### src/rtl/cond_status_if.sv
// cond_status_if: bundles the ID-stage condition/status signals of cond_status_unit.
//   master : issue stage / EXE side; drives flag writeback, flush and the issue group
//            and observes check/stall/status/pending.
//   slave  : cond_status_unit.
// Handshake: an issue group is presented with issue_valid; stall acts as an active-low
// ready. The group is accepted in a cycle where stall=0 and flush=0, and it must be
// held stable by the upstream stage while stall=1.
interface cond_status_if #(
  parameter int LANES      = 1,
  parameter int PIPE_DEPTH = 2,
  parameter int CW         = $clog2(LANES*PIPE_DEPTH+1)
);
  logic                 flag_wr_en;
  logic [3:0]           flag_in;
  logic                 flush;
  logic [LANES-1:0]     issue_valid;
  logic [4*LANES-1:0]   issue_cond;
  logic [LANES-1:0]     issue_sets_flags;
  logic [LANES-1:0]     check;
  logic                 stall;
  logic [3:0]           status;
  logic [CW-1:0]        pending;

  modport master (
    output flag_wr_en, flag_in, flush, issue_valid, issue_cond, issue_sets_flags,
    input  check, stall, status, pending
  );

  modport slave (
    input  flag_wr_en, flag_in, flush, issue_valid, issue_cond, issue_sets_flags,
    output check, stall, status, pending
  );
endinterface

### src/rtl/cond_status_unit.sv
// cond_status_unit: holds the NZCV status register, evaluates the condition field of
// up to LANES instructions per cycle (lane 0 oldest) and stalls a group that would
// read stale flags while flag-setters are still in flight.
// Ports:
//   clk  : clock, all state on the rising edge
//   rst  : synchronous active-high reset
//   bus  : cond_status_if.slave (flag writeback, flush, issue group, check/stall/
//          status/pending)
// Optional feature: define COND_NV_EN to make cond 1111 "never" (evaluates 0 and
// needs flags); otherwise 1111 behaves exactly like 1110 (always).
module cond_status_unit #(
  parameter int LANES      = 1,
  parameter int PIPE_DEPTH = 2,
  parameter int CW         = $clog2(LANES*PIPE_DEPTH+1)
) (
  input logic          clk,
  input logic          rst,
  cond_status_if.slave bus
);
  localparam int          MAX_PEND = LANES*PIPE_DEPTH;
  localparam logic [CW:0] MAX_W    = (CW+1)'(MAX_PEND);

  logic [3:0]       status_q, status_d;
  logic [CW-1:0]    pending_q, pending_d;

  logic [3:0]       eff;
  logic [CW-1:0]    pend_eff;
  logic [CW:0]      accepted;
  logic [CW:0]      sum;
  logic [LANES-1:0] check_c;
  logic             stall_raw;
  logic             stall_c;
  logic             older_setter;
  logic             needs_flags;
  logic [3:0]       cond_i;

  function automatic logic cond_eval(input logic [3:0] code, input logic [3:0] f);
    logic n, z, c, v;
    n = f[3];
    z = f[2];
    c = f[1];
    v = f[0];
    case (code)
      4'h0:    cond_eval = z;
      4'h1:    cond_eval = ~z;
      4'h2:    cond_eval = c;
      4'h3:    cond_eval = ~c;
      4'h4:    cond_eval = n;
      4'h5:    cond_eval = ~n;
      4'h6:    cond_eval = v;
      4'h7:    cond_eval = ~v;
      4'h8:    cond_eval = c & ~z;
      4'h9:    cond_eval = ~c | z;
      4'ha:    cond_eval = (n == v);
      4'hb:    cond_eval = (n != v);
      4'hc:    cond_eval = ~z & (n == v);
      4'hd:    cond_eval = z | (n != v);
      4'he:    cond_eval = 1'b1;
`ifdef COND_NV_EN
      default: cond_eval = 1'b0;
`else
      default: cond_eval = 1'b1;
`endif
    endcase
  endfunction

  always_comb begin
    // Same-cycle EXE writeback is bypassed so a dependent lane need not wait for it.
    eff          = bus.flag_wr_en ? bus.flag_in : status_q;
    // A writeback retires one in-flight setter; a spurious write (counter 0) retires none.
    pend_eff     = pending_q - CW'(bus.flag_wr_en && (pending_q != '0));
    check_c      = '0;
    stall_raw    = 1'b0;
    older_setter = 1'b0;
    accepted     = '0;
    needs_flags  = 1'b0;
    cond_i       = 4'h0;
    for (int i = 0; i < LANES; i++) begin
      cond_i      = bus.issue_cond[4*i +: 4];
      check_c[i]  = bus.issue_valid[i] & cond_eval(cond_i, eff);
`ifdef COND_NV_EN
      needs_flags = bus.issue_valid[i] && (cond_i != 4'he);
`else
      needs_flags = bus.issue_valid[i] && (cond_i != 4'he) && (cond_i != 4'hf);
`endif
      // An older setter in the same group has not produced its flags yet.
      stall_raw    = stall_raw | (needs_flags && ((pend_eff != '0) || older_setter));
      older_setter = older_setter | (bus.issue_valid[i] & bus.issue_sets_flags[i]);
      accepted     = accepted + (CW+1)'(bus.issue_valid[i] & bus.issue_sets_flags[i]);
    end
    stall_c = stall_raw & ~bus.flush;
    sum     = {1'b0, pend_eff} + ((stall_c || bus.flush) ? '0 : accepted);
    if (bus.flush) begin
      pending_d = '0;
    end else if (sum > MAX_W) begin
      pending_d = MAX_W[CW-1:0];
    end else begin
      pending_d = sum[CW-1:0];
    end
    // Writeback lands even in a flush cycle: the writing instruction is older than the flush.
    status_d = bus.flag_wr_en ? bus.flag_in : status_q;
  end

  always_ff @(posedge clk) begin
    if (rst) begin
      status_q  <= 4'b0000;
      pending_q <= '0;
    end else begin
      status_q  <= status_d;
      pending_q <= pending_d;
    end
  end

  assign bus.check   = check_c;
  assign bus.stall   = stall_c;
  assign bus.status  = status_q;
  assign bus.pending = pending_q;
endmodule

### src/flat_wrapper.sv
// flat-port wrapper written by rule: the top's interface ports become plain ports
module cond_status_unit_flat 
#(
  parameter int LANES      = 1,
  parameter int PIPE_DEPTH = 2,
  parameter int CW         = $clog2(LANES*PIPE_DEPTH+1)
)
  (clk, rst, bus_flag_wr_en, bus_flag_in, bus_flush, bus_issue_valid, bus_issue_cond, bus_issue_sets_flags, bus_check, bus_stall, bus_status, bus_pending);
  cond_status_if #(.LANES(LANES), .PIPE_DEPTH(PIPE_DEPTH), .CW(CW)) bus_i ();
  input logic clk;
  input logic rst;
  input wire logic [$bits(bus_i.flag_wr_en)-1:0] bus_flag_wr_en;
  input wire logic [$bits(bus_i.flag_in)-1:0] bus_flag_in;
  input wire logic [$bits(bus_i.flush)-1:0] bus_flush;
  input wire logic [$bits(bus_i.issue_valid)-1:0] bus_issue_valid;
  input wire logic [$bits(bus_i.issue_cond)-1:0] bus_issue_cond;
  input wire logic [$bits(bus_i.issue_sets_flags)-1:0] bus_issue_sets_flags;
  output wire logic [$bits(bus_i.check)-1:0] bus_check;
  output wire logic [$bits(bus_i.stall)-1:0] bus_stall;
  output wire logic [$bits(bus_i.status)-1:0] bus_status;
  output wire logic [$bits(bus_i.pending)-1:0] bus_pending;
  assign bus_i.flag_wr_en = bus_flag_wr_en;
  assign bus_i.flag_in = bus_flag_in;
  assign bus_i.flush = bus_flush;
  assign bus_i.issue_valid = bus_issue_valid;
  assign bus_i.issue_cond = bus_issue_cond;
  assign bus_i.issue_sets_flags = bus_issue_sets_flags;
  assign bus_check = bus_i.check;
  assign bus_stall = bus_i.stall;
  assign bus_status = bus_i.status;
  assign bus_pending = bus_i.pending;
  cond_status_unit #(.LANES(LANES), .PIPE_DEPTH(PIPE_DEPTH), .CW(CW)) u_core (.clk(clk), .rst(rst), .bus(bus_i));
endmodule
### config.mk
export PLATFORM = ihp-sg13g2
export DESIGN_NAME = cond_status_unit_flat
export DESIGN_NICKNAME = d
export VERILOG_FILES = /design/src/rtl/cond_status_if.sv /design/src/rtl/cond_status_unit.sv /design/src/flat_wrapper.sv
export SDC_FILE = /design/constraint.sdc
export NUM_CORES = 1
export LEC_CHECK = 0
export ABC_AREA = 1
export BUFFER_PORTS_ARGS = -buffer_cell sg13g2_buf_2
export CAP_MARGIN = 20
export CORE_AREA = 20 20 83 86
export CTS_BUF_LIST = sg13g2_buf_8
export DETAILED_ROUTE_END_ITERATION = 6
export DIE_AREA = 0 0 103 106
export GPL_TIMING_DRIVEN = 1
export MAX_ROUTING_LAYER = Metal4
export SYNTH_ARGS = -nofsm -noshare
export SYNTH_HDL_FRONTEND = slang
export SYNTH_SLANG_ARGS = --single-unit
### constraint.sdc
create_clock -name clk -period 1.8 [get_ports clk]
set_clock_uncertainty 0.2 [all_clocks]
set_input_delay 0.09 -clock clk [delete_from_list [all_inputs] [get_ports clk]]
set_output_delay 0.09 -clock clk [all_outputs]
set_load 0.02 [all_outputs]
==> key figures, run 1 <==
Status
  – Status: completed

Worst setup path
  – Cell mode on critical path: nand2_2
  – CP required: 1510 ps
  – Crit Path Max Fanout: 8
  – Worst setup EP type: output port
  – CP peak stage delay: 160 ps
  – Buf+Inv Stages, Crit Path: 4
  – CP delay by family, top: simple AND/OR/NAND/NOR gates
  – Worst Setup SP: bus_flag_wr_en
  – CP Launch Type: primary input
  – CP max-delay cell: buf_1
  – CP Cell Sequence: buf_2 -> buf_1 -> inv_8 -> nand2_2 -> nand2_1 -> nand2_2 -> nand3_1 -> nand2_1 -> nand2_1 -> nand2_2 -> nand2_2 -> nand2_2 -> a21oi_2 -> buf_2
  – Setup CP Type: primary input to output port
  – Worst path arrival time: 1080 ps
  – Reg-to-reg startpoint: u_core.bus.pending[1]

STA
  – Final Cycle Share: 76.1%
  – Setup repair after global routing missed its margin: no
  – Least-Margin Pin Slew: 129 ps
  – Max_slew headroom: 94.9%
  – Minimum clock period: 1370 ps
  – Max-fanout violation count: 0
  – F_max: 730 MHz
  – Sum of negative setup slack: 0 ps
  – Setup-failing EPs final: 0
  – Final Slew Violations: 0
  – Hold slack final: 26.7 ps
  – Fin. Hold Viols: 0

Floorplanning
  – Die Span Y: 106 um
  – Initial Util: 28.7%
  – Die W: 103 um
  – Die ar.: 0.0109 sq mm
  – Number of placement rows: 16
  – Tap cells: 0
  – Io pins: 22
  – Core area: 0.00377 sq mm

Place
  – Gpl congestion: 0.642
  – Post-Place Cells: 117
  – PortBufs: 21
  – Dpl hpwl: 1870 um

Yosys
  – Synthesized area: 0.00108 sq mm
  – Synth Flop Type: dfrbpq_1
  – Yosys warns: 1
  – Cell count after synthesis: 91
  – Sequential area share after synthesis: 27.2%
  – Mean Syn Cell Area: 11.9 sq um
  – Cell variety after synth: 20
  – Most common cell in the netlist: nand2_1
  – Top cell type's share of synthesized area: 27.2%
  – Top post-synthesis cells by count: 18 x nand2_1, 13 x nand2_2, 12 x inv_1
  – Dominant cells by area after synthesis: dfrbpq_1 27%, nand2_2 13%, nand2_1 12%
  – Largest area contributor in the netlist: dfrbpq_1
  – Flops & latches, synth: 6

Worst hold path
  – Min-delay src: bus_flag_in[1]
  – Min-delay worst type: primary input to flop

CTS
  – CTS Buf Count: 3
  – Post-CTS Setup Bufs: 0
  – Clock tree buffer depth: 2
  – H-tree levels: 1
  – CTS root buf: buf_8
  – Clock Sink Count: 6
  – Clk Latency, worst-skew pair: 120 ps
  – CTS tree: done
  – Hold_buf cts: 2
  – Reg clk slew, reported paths: 20 ps
  – Resize count post-CTS: 0

Power
  – Post-layout total power: 0.000430 W
  – Leakage: 156 nW
  – Worst VDD drop: 3920 uV
  – Power per cell area: 313 mW/mm^2

Layout
  – Filler Cell Count: 261
  – Share of layout cells above drive strength 1: 41.0%
  – Layout area overhead: 27.0%
  – Net count, final: 138
  – Antenna cells: 0
  – Reg area: 294 sq um
  – Layout Cells excl Fill: 122
  – Area occupied by multi-input gates: 630 sq um

Drt
  – Antenna Nets Post-Route: 0
  – Via/cell ratio: 4.74
  – Wirelength per Cell: 17.2 um
  – Vias: 578
  – Detailed Routing Iterations Pass 1: 4
  – 1st-iter DRT viols: 30
  – Final WL: 2100 um
  – Residual DRC: 0

Job
  – Max Cap Viol: 0

Global routing
  – First-pass GRT wire length: 3430 um
  – Overflow after GRT: 0
  – Vias in the first global route: 619
  – Initial antenna violation count: 0
  – Pin count of the biggest net entering global routing: 9
  – Gr usage total: 3.91%
-- cells by family after synthesis --
group	after synthesis	synth area share [%]
AOI/OAI and AO/OA	6	6.88
buffers and inverters	17	13.9
and+or+nand+nor	61	51.3
other	1	0.671
DFF	6	27.2
-- cells in the final DEF, fill, tap and decap left out --
cell type      netlist  routed
nand2b_1             1       1
nor2_1               8       8
nor2b_1              4       4
dfrbpq_1             6       6
nand2b_2             1       1
a21oi_2              3       3
nand2_2             13      13
and2_1               3       3
nor2_2               4       4
nand2_1             18      18
nor3_1               1       1
o21ai_1              2       2
buf_8                0       3
nand3_1              7       7
inv_1               12      12
a21o_1               1       1
inv_8                1       1
inv_2                3       3
dlygate4sd3_1        0       2
nor4_2               1       1
tiehi                1       6
buf_2                0      21
buf_1                0       1
-- power breakdown --
group          internal [W]  switching [W]   total, W
logic             0.0000343      0.0000458  0.0000801
registers          0.000187     0.00000251   0.000190
clock network      0.000122      0.0000383   0.000160
-- stage by stage --
stage                     worst slack [ps]  utilization (%)  area (sq um)
after floorplan                        709                -          1120
after global placement                 492             33.7          1270
after detailed placement               430             33.7          1270
after CTS                              428             36.4          1370
after global routing                   334             36.4          1370
final                                  430             36.4          1370
-- worst register-to-register path, stage by stage, from the launching register on --
cell      delay (ps)
dfrbpq_1         180
inv_1             50
nand2_1           60
and2_1            90
nor4_2           110
a21o_1           150
and2_1            80
-- area by class of cell --
| type | instances | area share, % |
|---|---|---|
| repair buffers | 24 | 16.8 |
| flip-flops and latches | 6 | 21.4 |
| inverters | 16 | 7.66 |
| multi-input cells | 67 | 45.8 |
| tie cells | 6 | 3.17 |
| clock buffers | 3 | 5.15 |
-- metal layers --
metal,wire (um),GRT usage (%),share of wire (%),vias to the layer above
Metal2,1150,7.40,55,235
Metal4,9,0,0.43,0
Metal5,0,-,0,-
Metal3,935,4.21,45,7
Metal1,-,-,-,336
-- final timing paths --
path | endpoint | slack, ps | cells after the start
setup reg to reg | u_core.bus.pending[1] | 760 | 6
hold reg to reg | u_core.bus.status[1] | 160 | 2
setup / recovery | bus_check | 430 | 14
hold / removal | u_core.bus.status[1] | 30 | 5
-- sequential cells by signal, indices dropped and copies added, names as in the netlist --
| register | count |
|---|---|
| u_core.bus.pending | 2 |
| u_core.bus.status | 4 |
No activity file was read; power rests on OpenSTA's default activity.
==> run 2, diff against run 1 <==
==> constraint.sdc (replaced) <==
create_clock -name clk -period 1.3 [get_ports clk]
set_clock_uncertainty 0.2 [all_clocks]
set_input_delay 0.065 -clock clk [delete_from_list [all_inputs] [get_ports clk]]
set_output_delay 0.065 -clock clk [all_outputs]
set_load 0.02 [all_outputs]
==> key figures, run 2 (synthesis results as in run 1) <==
Worst setup path
  – Crit Path Max Fanout: 4 (-4)
  – CP required: 1030 ps (-480 ps)
  – CP max-delay cell: dfrbpq_1
  – CP Launch Type: flop
  – CP peak stage delay: 190 ps (+30 ps)
  – Reg2Reg Depth: 6 (unchanged)
  – CP Cell Sequence: inv_1 -> nor2_2 -> nor2_2 -> nand2_2 -> nand3_1 -> nand2_1 -> nand2_1 -> nand2_2 -> nand2_2 -> nand2_2 -> a21oi_2 -> buf_2
  – Worst setup EP type: output port
  – Cell mode on critical path: nand2_2
  – Setup CP Type: flop to output port
  – Worst path arrival time: 1000 ps (-80 ps)

Global routing
  – Initial antenna violation count: 0 (unchanged)
  – Pin count of the biggest net entering global routing: 6 (-3)
  – Overflow after GRT: 0 (unchanged)
  – Gr usage total: 4.11% (+0.20 points)
  – Vias in the first global route: 577 (-6.8%)
  – First-pass GRT wire length: 3430 um (unchanged)

Power
  – Worst VDD drop: 1960 uV (-50%)
  – Post-layout total power: 0.000596 W (+39%)
  – Leakage: 154 nW (-1.2%)
  – Power per cell area: 425 mW/mm^2 (+36%)

CTS
  – Clock Sink Count: 6 (unchanged)
  – CTS Buf Count: 3 (unchanged)
  – CTS root buf: buf_8
  – Reg clk slew, reported paths: 20 ps (about the same)
  – H-tree levels: 1 (unchanged)
  – Clk Latency, worst-skew pair: 120 ps (about the same)
  – Clock tree buffer depth: 2 (unchanged)
  – CTS tree: done

STA
  – Max-fanout violation count: 0 (unchanged)
  – Sum of negative setup slack: 0 ps (unchanged)
  – Worst setup margin: 34.6 ps (-395 ps)
  – Final Slew Violations: 0 (unchanged)
  – Setup repair after global routing missed its margin: yes
  – Final Cycle Share: 97.3%
  – F_max: 790 MHz
  – Minimum clock period: 1270 ps
  – Fin. Hold Viols: 0 (unchanged)
  – Max_slew headroom: 94.7% (-0.21 points)
  – Least-Margin Pin Slew: 134 ps (+5.25 ps)
  – Setup-failing EPs final: 0 (unchanged)

Layout
  – Most common cell after layout, fill and taps aside: buf_2
  – Share of layout cells above drive strength 1: 43.1% (+2.1 points)
  – Antenna cells: 0 (unchanged)
  – Layout area overhead: 29.9%
  – Number of flip-flops in the largest register: 4 (unchanged)
  – Commonest non-fill, non-tap cells in the layout: 21 x buf_2, 16 x nand2_1, 15 x nand2_2
  – Net count, final: 139 (+0.72%)
  – Final Instance Area: 0.00140 sq mm (+2.2%)
  – Filler Cell Count: 259 (-0.77%)

Floorplanning
  – Die W: 103 um (unchanged)
  – Tap cells: 0 (unchanged)
  – Die ar.: 0.0109 sq mm (unchanged)
  – Number of placement rows: 16 (unchanged)
  – Io pins: 22 (unchanged)
  – Core area: 0.00377 sq mm (unchanged)
  – Initial Util: 28.7% (unchanged)
  – Die Span Y: 106 um (unchanged)

Place
  – Dpl ws: 84.0 ps (-346 ps)
  – Dpl hpwl: 1970 um (+5.2%)
  – Gpl congestion: 0.641 (-0.12%)
  – Area after DPL: 0.00129 sq mm (+1.3%)
  – PortBufs: 21 (unchanged)

Drt
  – Final WL: 2190 um (+4.3%)
  – Wirelength per Cell: 17.8 um (+3.4%)
  – Vias: 549 (-5.0%)
  – Detailed Routing Iterations Pass 1: 4 (unchanged)
  – Via/cell ratio: 4.46 (-5.8%)
  – Antenna Nets Post-Route: 0 (unchanged)
  – 1st-iter DRT viols: 11 (-63%)
  – Residual DRC: 0 (unchanged)

Status
  – Status: completed

Worst hold path
  – Hold Path Depth: 5 (unchanged)
  – Min-delay worst type: primary input to flop

Job
  – Max Cap Viol: 0 (unchanged)
## run 2: layout make-up
type | count | area (sq um) | area share (%)
inverter | 16 | 105 | 7.49
multi-input combinational | 67 | 637 | 45.3
timing repair buffer | 25 | 254 | 18.1
clock buffer | 3 | 70.8 | 5.04
tie | 6 | 43.5 | 3.10
sequential | 6 | 294 | 20.9
## run 2: critical path, delay by kind of cell (launching register included)
kind	cells	cell delay, ps
simple gates	9	490
compound gates	1	60
flops	1	190
buf+inv	2	150
## run 2: final timing paths
path | start | endpoint | slack [ps]
hold reg to reg | u_core.bus.status[1] | u_core.bus.status[1] | 170
setup reg to reg | u_core.bus.pending[1] | u_core.bus.pending[1] | 250
setup / recovery | u_core.bus.status[0] | bus_check | 30
hold / removal | bus_flag_in[1] | u_core.bus.status[1] | 20
## run 2: per-layer routing
layer | track usage, % | vias to the layer above | share of wire [%] | wire length [um]
Metal1 | - | 338 | - | -
Metal2 | 8.69 | 207 | 59 | 1290
Metal3 | 3.79 | 4 | 40 | 878
Metal4 | 0 | 0 | 0.91 | 20
Metal5 | - | - | 0 | 0
## run 2: per-stage QoR
step	hold slack, ps	std cells	util (%)
3_3_place_gp	19.9	117	34.1
3_5_place_dp	21.5	117	34.1
2_1_floorplan	-79.1	96	-
4_1_cts	21.8	122	36.8
5_1_grt	43.1	123	37.2
6_report	17.4	123	37.2
## run 2: timing repair
action | 4_1_cts | 5_1_grt
setup buffers | 0 | 1
hold endpoints to repair | 6 | 0
endpoints found under the setup margin | 0 | 1
hold buffers | 2 | 0
gates resized for setup | 0 | 2
## run 2: power breakdown
part	internal (W)	switching, W
Combinational	0.0000511	0.0000646
Clock	0.000169	0.0000487
Sequential	0.000259	0.00000348
==> run 3, diff against run 2 <==
--- a/config.mk
+++ b/config.mk
@@ -7,13 +7,13 @@
 export LEC_CHECK = 0
 export ABC_AREA = 1
 export BUFFER_PORTS_ARGS = -buffer_cell sg13g2_buf_2
-export CAP_MARGIN = 20
 export CORE_AREA = 20 20 83 86
 export CTS_BUF_LIST = sg13g2_buf_8
 export DETAILED_ROUTE_END_ITERATION = 6
 export DIE_AREA = 0 0 103 106
 export GPL_TIMING_DRIVEN = 1
 export MAX_ROUTING_LAYER = Metal4
+export PLACE_DENSITY = 0.54
 export SYNTH_ARGS = -nofsm -noshare
 export SYNTH_HDL_FRONTEND = slang
 export SYNTH_SLANG_ARGS = --single-unit
==> key figures, run 3 (synthesis results as in run 1) <==
CTS
  – Reg clk slew, reported paths: 20 ps (about the same)
  – CTS root buf: buf_8
  – CTS Buf Count: 3 (unchanged)
  – Clk Latency, worst-skew pair: 120 ps (about the same)
  – Clock tree buffer depth: 2 (unchanged)
  – H-tree levels: 1 (unchanged)
  – Clock Sink Count: 6 (unchanged)
  – CTS tree: done

Layout
  – Number of flip-flops in the largest register: 4 (unchanged)
  – Share of layout cells above drive strength 1: 45.2% (+2.1 points)
  – Antenna cells: 0 (unchanged)
  – Most common cell after layout, fill and taps aside: buf_2
  – Layout Cells excl Fill: 124 (+0.81%)
  – Commonest non-fill, non-tap cells in the layout: 20 x buf_2, 16 x nand2_1, 15 x nand2_2
  – Layout area overhead: 33.2%
  – Net count, final: 140 (+0.72%)

Worst hold path
  – Min-delay worst type: primary input to flop
  – Hold Path Depth: 5 (unchanged)
  – Hold path endpoint: u_core.bus.status[2]
  – Min-delay src: bus_flag_in[2]

Floorplanning
  – Number of placement rows: 16 (unchanged)
  – Core area: 0.00377 sq mm (unchanged)
  – Die ar.: 0.0109 sq mm (unchanged)
  – Initial Util: 28.7% (unchanged)
  – Die W: 103 um (unchanged)
  – Tap cells: 0 (unchanged)
  – Io pins: 22 (unchanged)
  – Die Span Y: 106 um (unchanged)

STA
  – Final Slew Violations: 0 (unchanged)
  – Fin. Hold Viols: 0 (unchanged)
  – Least-Margin Pin Slew: 136 ps (+2.03 ps)
  – Minimum clock period: 1260 ps (-6.13 ps)
  – Hold slack final: 0.472 ps (-16.9 ps)
  – Setup-failing EPs final: 0 (unchanged)
  – Setup repair after global routing missed its margin: yes
  – Final Cycle Share: 96.9% (-0.47 points)
  – Max-fanout violation count: 0 (unchanged)
  – Max_slew headroom: 94.6% (about the same)
  – F_max: 794 MHz (+0.49%)

Global routing
  – Initial antenna violation count: 0 (unchanged)
  – Pin count of the biggest net entering global routing: 6 (unchanged)
  – Overflow after GRT: 0 (unchanged)
  – First-pass GRT wire length: 3520 um (+2.7%)
  – Vias in the first global route: 653 (+13%)
  – Gr usage total: 4.16% (+0.041 points)

Drt
  – Wirelength per Cell: 17.3 um (-2.5%)
  – Antenna Nets Post-Route: 0 (unchanged)
  – Final WL: 2150 um (-1.7%)
  – Vias: 567 (+3.3%)
  – Via/cell ratio: 4.57 (+2.4%)
  – Residual DRC: 0 (unchanged)
  – Detailed Routing Iterations Pass 1: 2 (-2)
  – 1st-iter DRT viols: 14 (+3)

Job
  – Max Cap Viol: 0 (unchanged)

Worst setup path
  – CP required: 1030 ps (about the same)
  – Crit Path Max Fanout: 4 (unchanged)
  – CP Cell Sequence: inv_2 -> nor2_2 -> nor2_2 -> nand2_2 -> nand3_1 -> nor2b_1 -> nor2b_1 -> nand2_2 -> nand2_2 -> a21oi_2 -> buf_8
  – Reg-to-reg startpoint: u_core.bus.pending[1]
  – CP max-delay cell: dfrbpq_2
  – Reg2Reg Depth: 6 (unchanged)
  – CP Launch Type: flop
  – Worst path arrival time: 990 ps (about the same)
  – R2R Setup Slk: 240 ps (about the same)
  – Worst setup EP type: output port
  – R2r endpoint: u_core.bus.pending[1]
  – Setup CP Type: flop to output port
  – Cell mode on critical path: nand2_2
  – CP peak stage delay: 190 ps (about the same)

Place
  – Gpl congestion: 0.606 (-5.5%)
  – PortBufs: 21 (unchanged)
  – Post-Place Cells: 117 (unchanged)
  – Dpl hpwl: 1860 um (-5.5%)

Power
  – Leakage: 150 nW (-2.8%)
  – Worst VDD drop: 4400 uV (+120%)
  – Power per cell area: 425 mW/mm^2 (+0.13%)

Status
  – Status: completed
## run 3: cell count changes in the layout (fill, tap and decap cells not counted), sizes merged
cell,before,now
dlygate4sd3,2,3
## run 3: worst max path at each step
| stage | end | slack, ps | from |
|---|---|---|---|
| after global routing | bus_check | -60 | u_core.bus.status[0] |
| after floorplan | bus_check | 230 | u_core.bus.status[0] |
| final | bus_check | 40 | u_core.bus.status[0] |
| after global placement | bus_check | 110 | bus_flag_wr_en |
| after detailed placement | bus_check | 110 | bus_flag_wr_en |
| after CTS | bus_check | 30 | u_core.bus.status[0] |
## run 3: repair_timing
item / 4_1_cts / 5_1_grt
hold buffers: 3 / 0
endpoints found under the setup margin: 0 / 1
resized for setup: 0 / 6
endpoints found under the hold margin: 6 / 0
setup buffers: 0 / 1
## run 3: cell type report
cell class,count,area (sq um)
fill,272,2330
multi-input combinational,67,637
sequential,6,298
timing repair buffer,26,285
inverter,16,107
clock buffer,3,70.8
tie,6,43.5
## run 3: metrics by stage
step                utilization, %  worst slack (ps)  total power [W]  area [sq um]  TNS (ps)
global placement              34.1               113         0.000372          1290         0
finish                        38.2              40.7         0.000612          1440         0
CTS                           37.3              29.5         0.000606          1410         0
global route                  38.2             -57.2         0.000637          1440     -57.2
detailed placement            34.1               109         0.000374          1290         0
floorplan                        -               234         0.000340          1120         0
## run 3: critical path: cells and delay by family (launching register included)
family	cells	cell delay, ps
DFF	1	190
buffers and inverters	2	120
AOI/OAI and AO/OA	1	80
and+or+nand+nor	8	500
## run 3: metal layers
layer	routed length [um]	GRT usage, %
Metal2	1200	7.91
Metal3	945	4.44
Metal4	2	0
Metal5	0	-
## run 3: power breakdown
part	internal (W)	switching (W)	total, W
Combinational	0.0000565	0.0000642	0.000121
Sequential	0.000261	0.00000342	0.000264
Clock	0.000169	0.0000585	0.000228
Total	0.000486	0.000126	0.000612
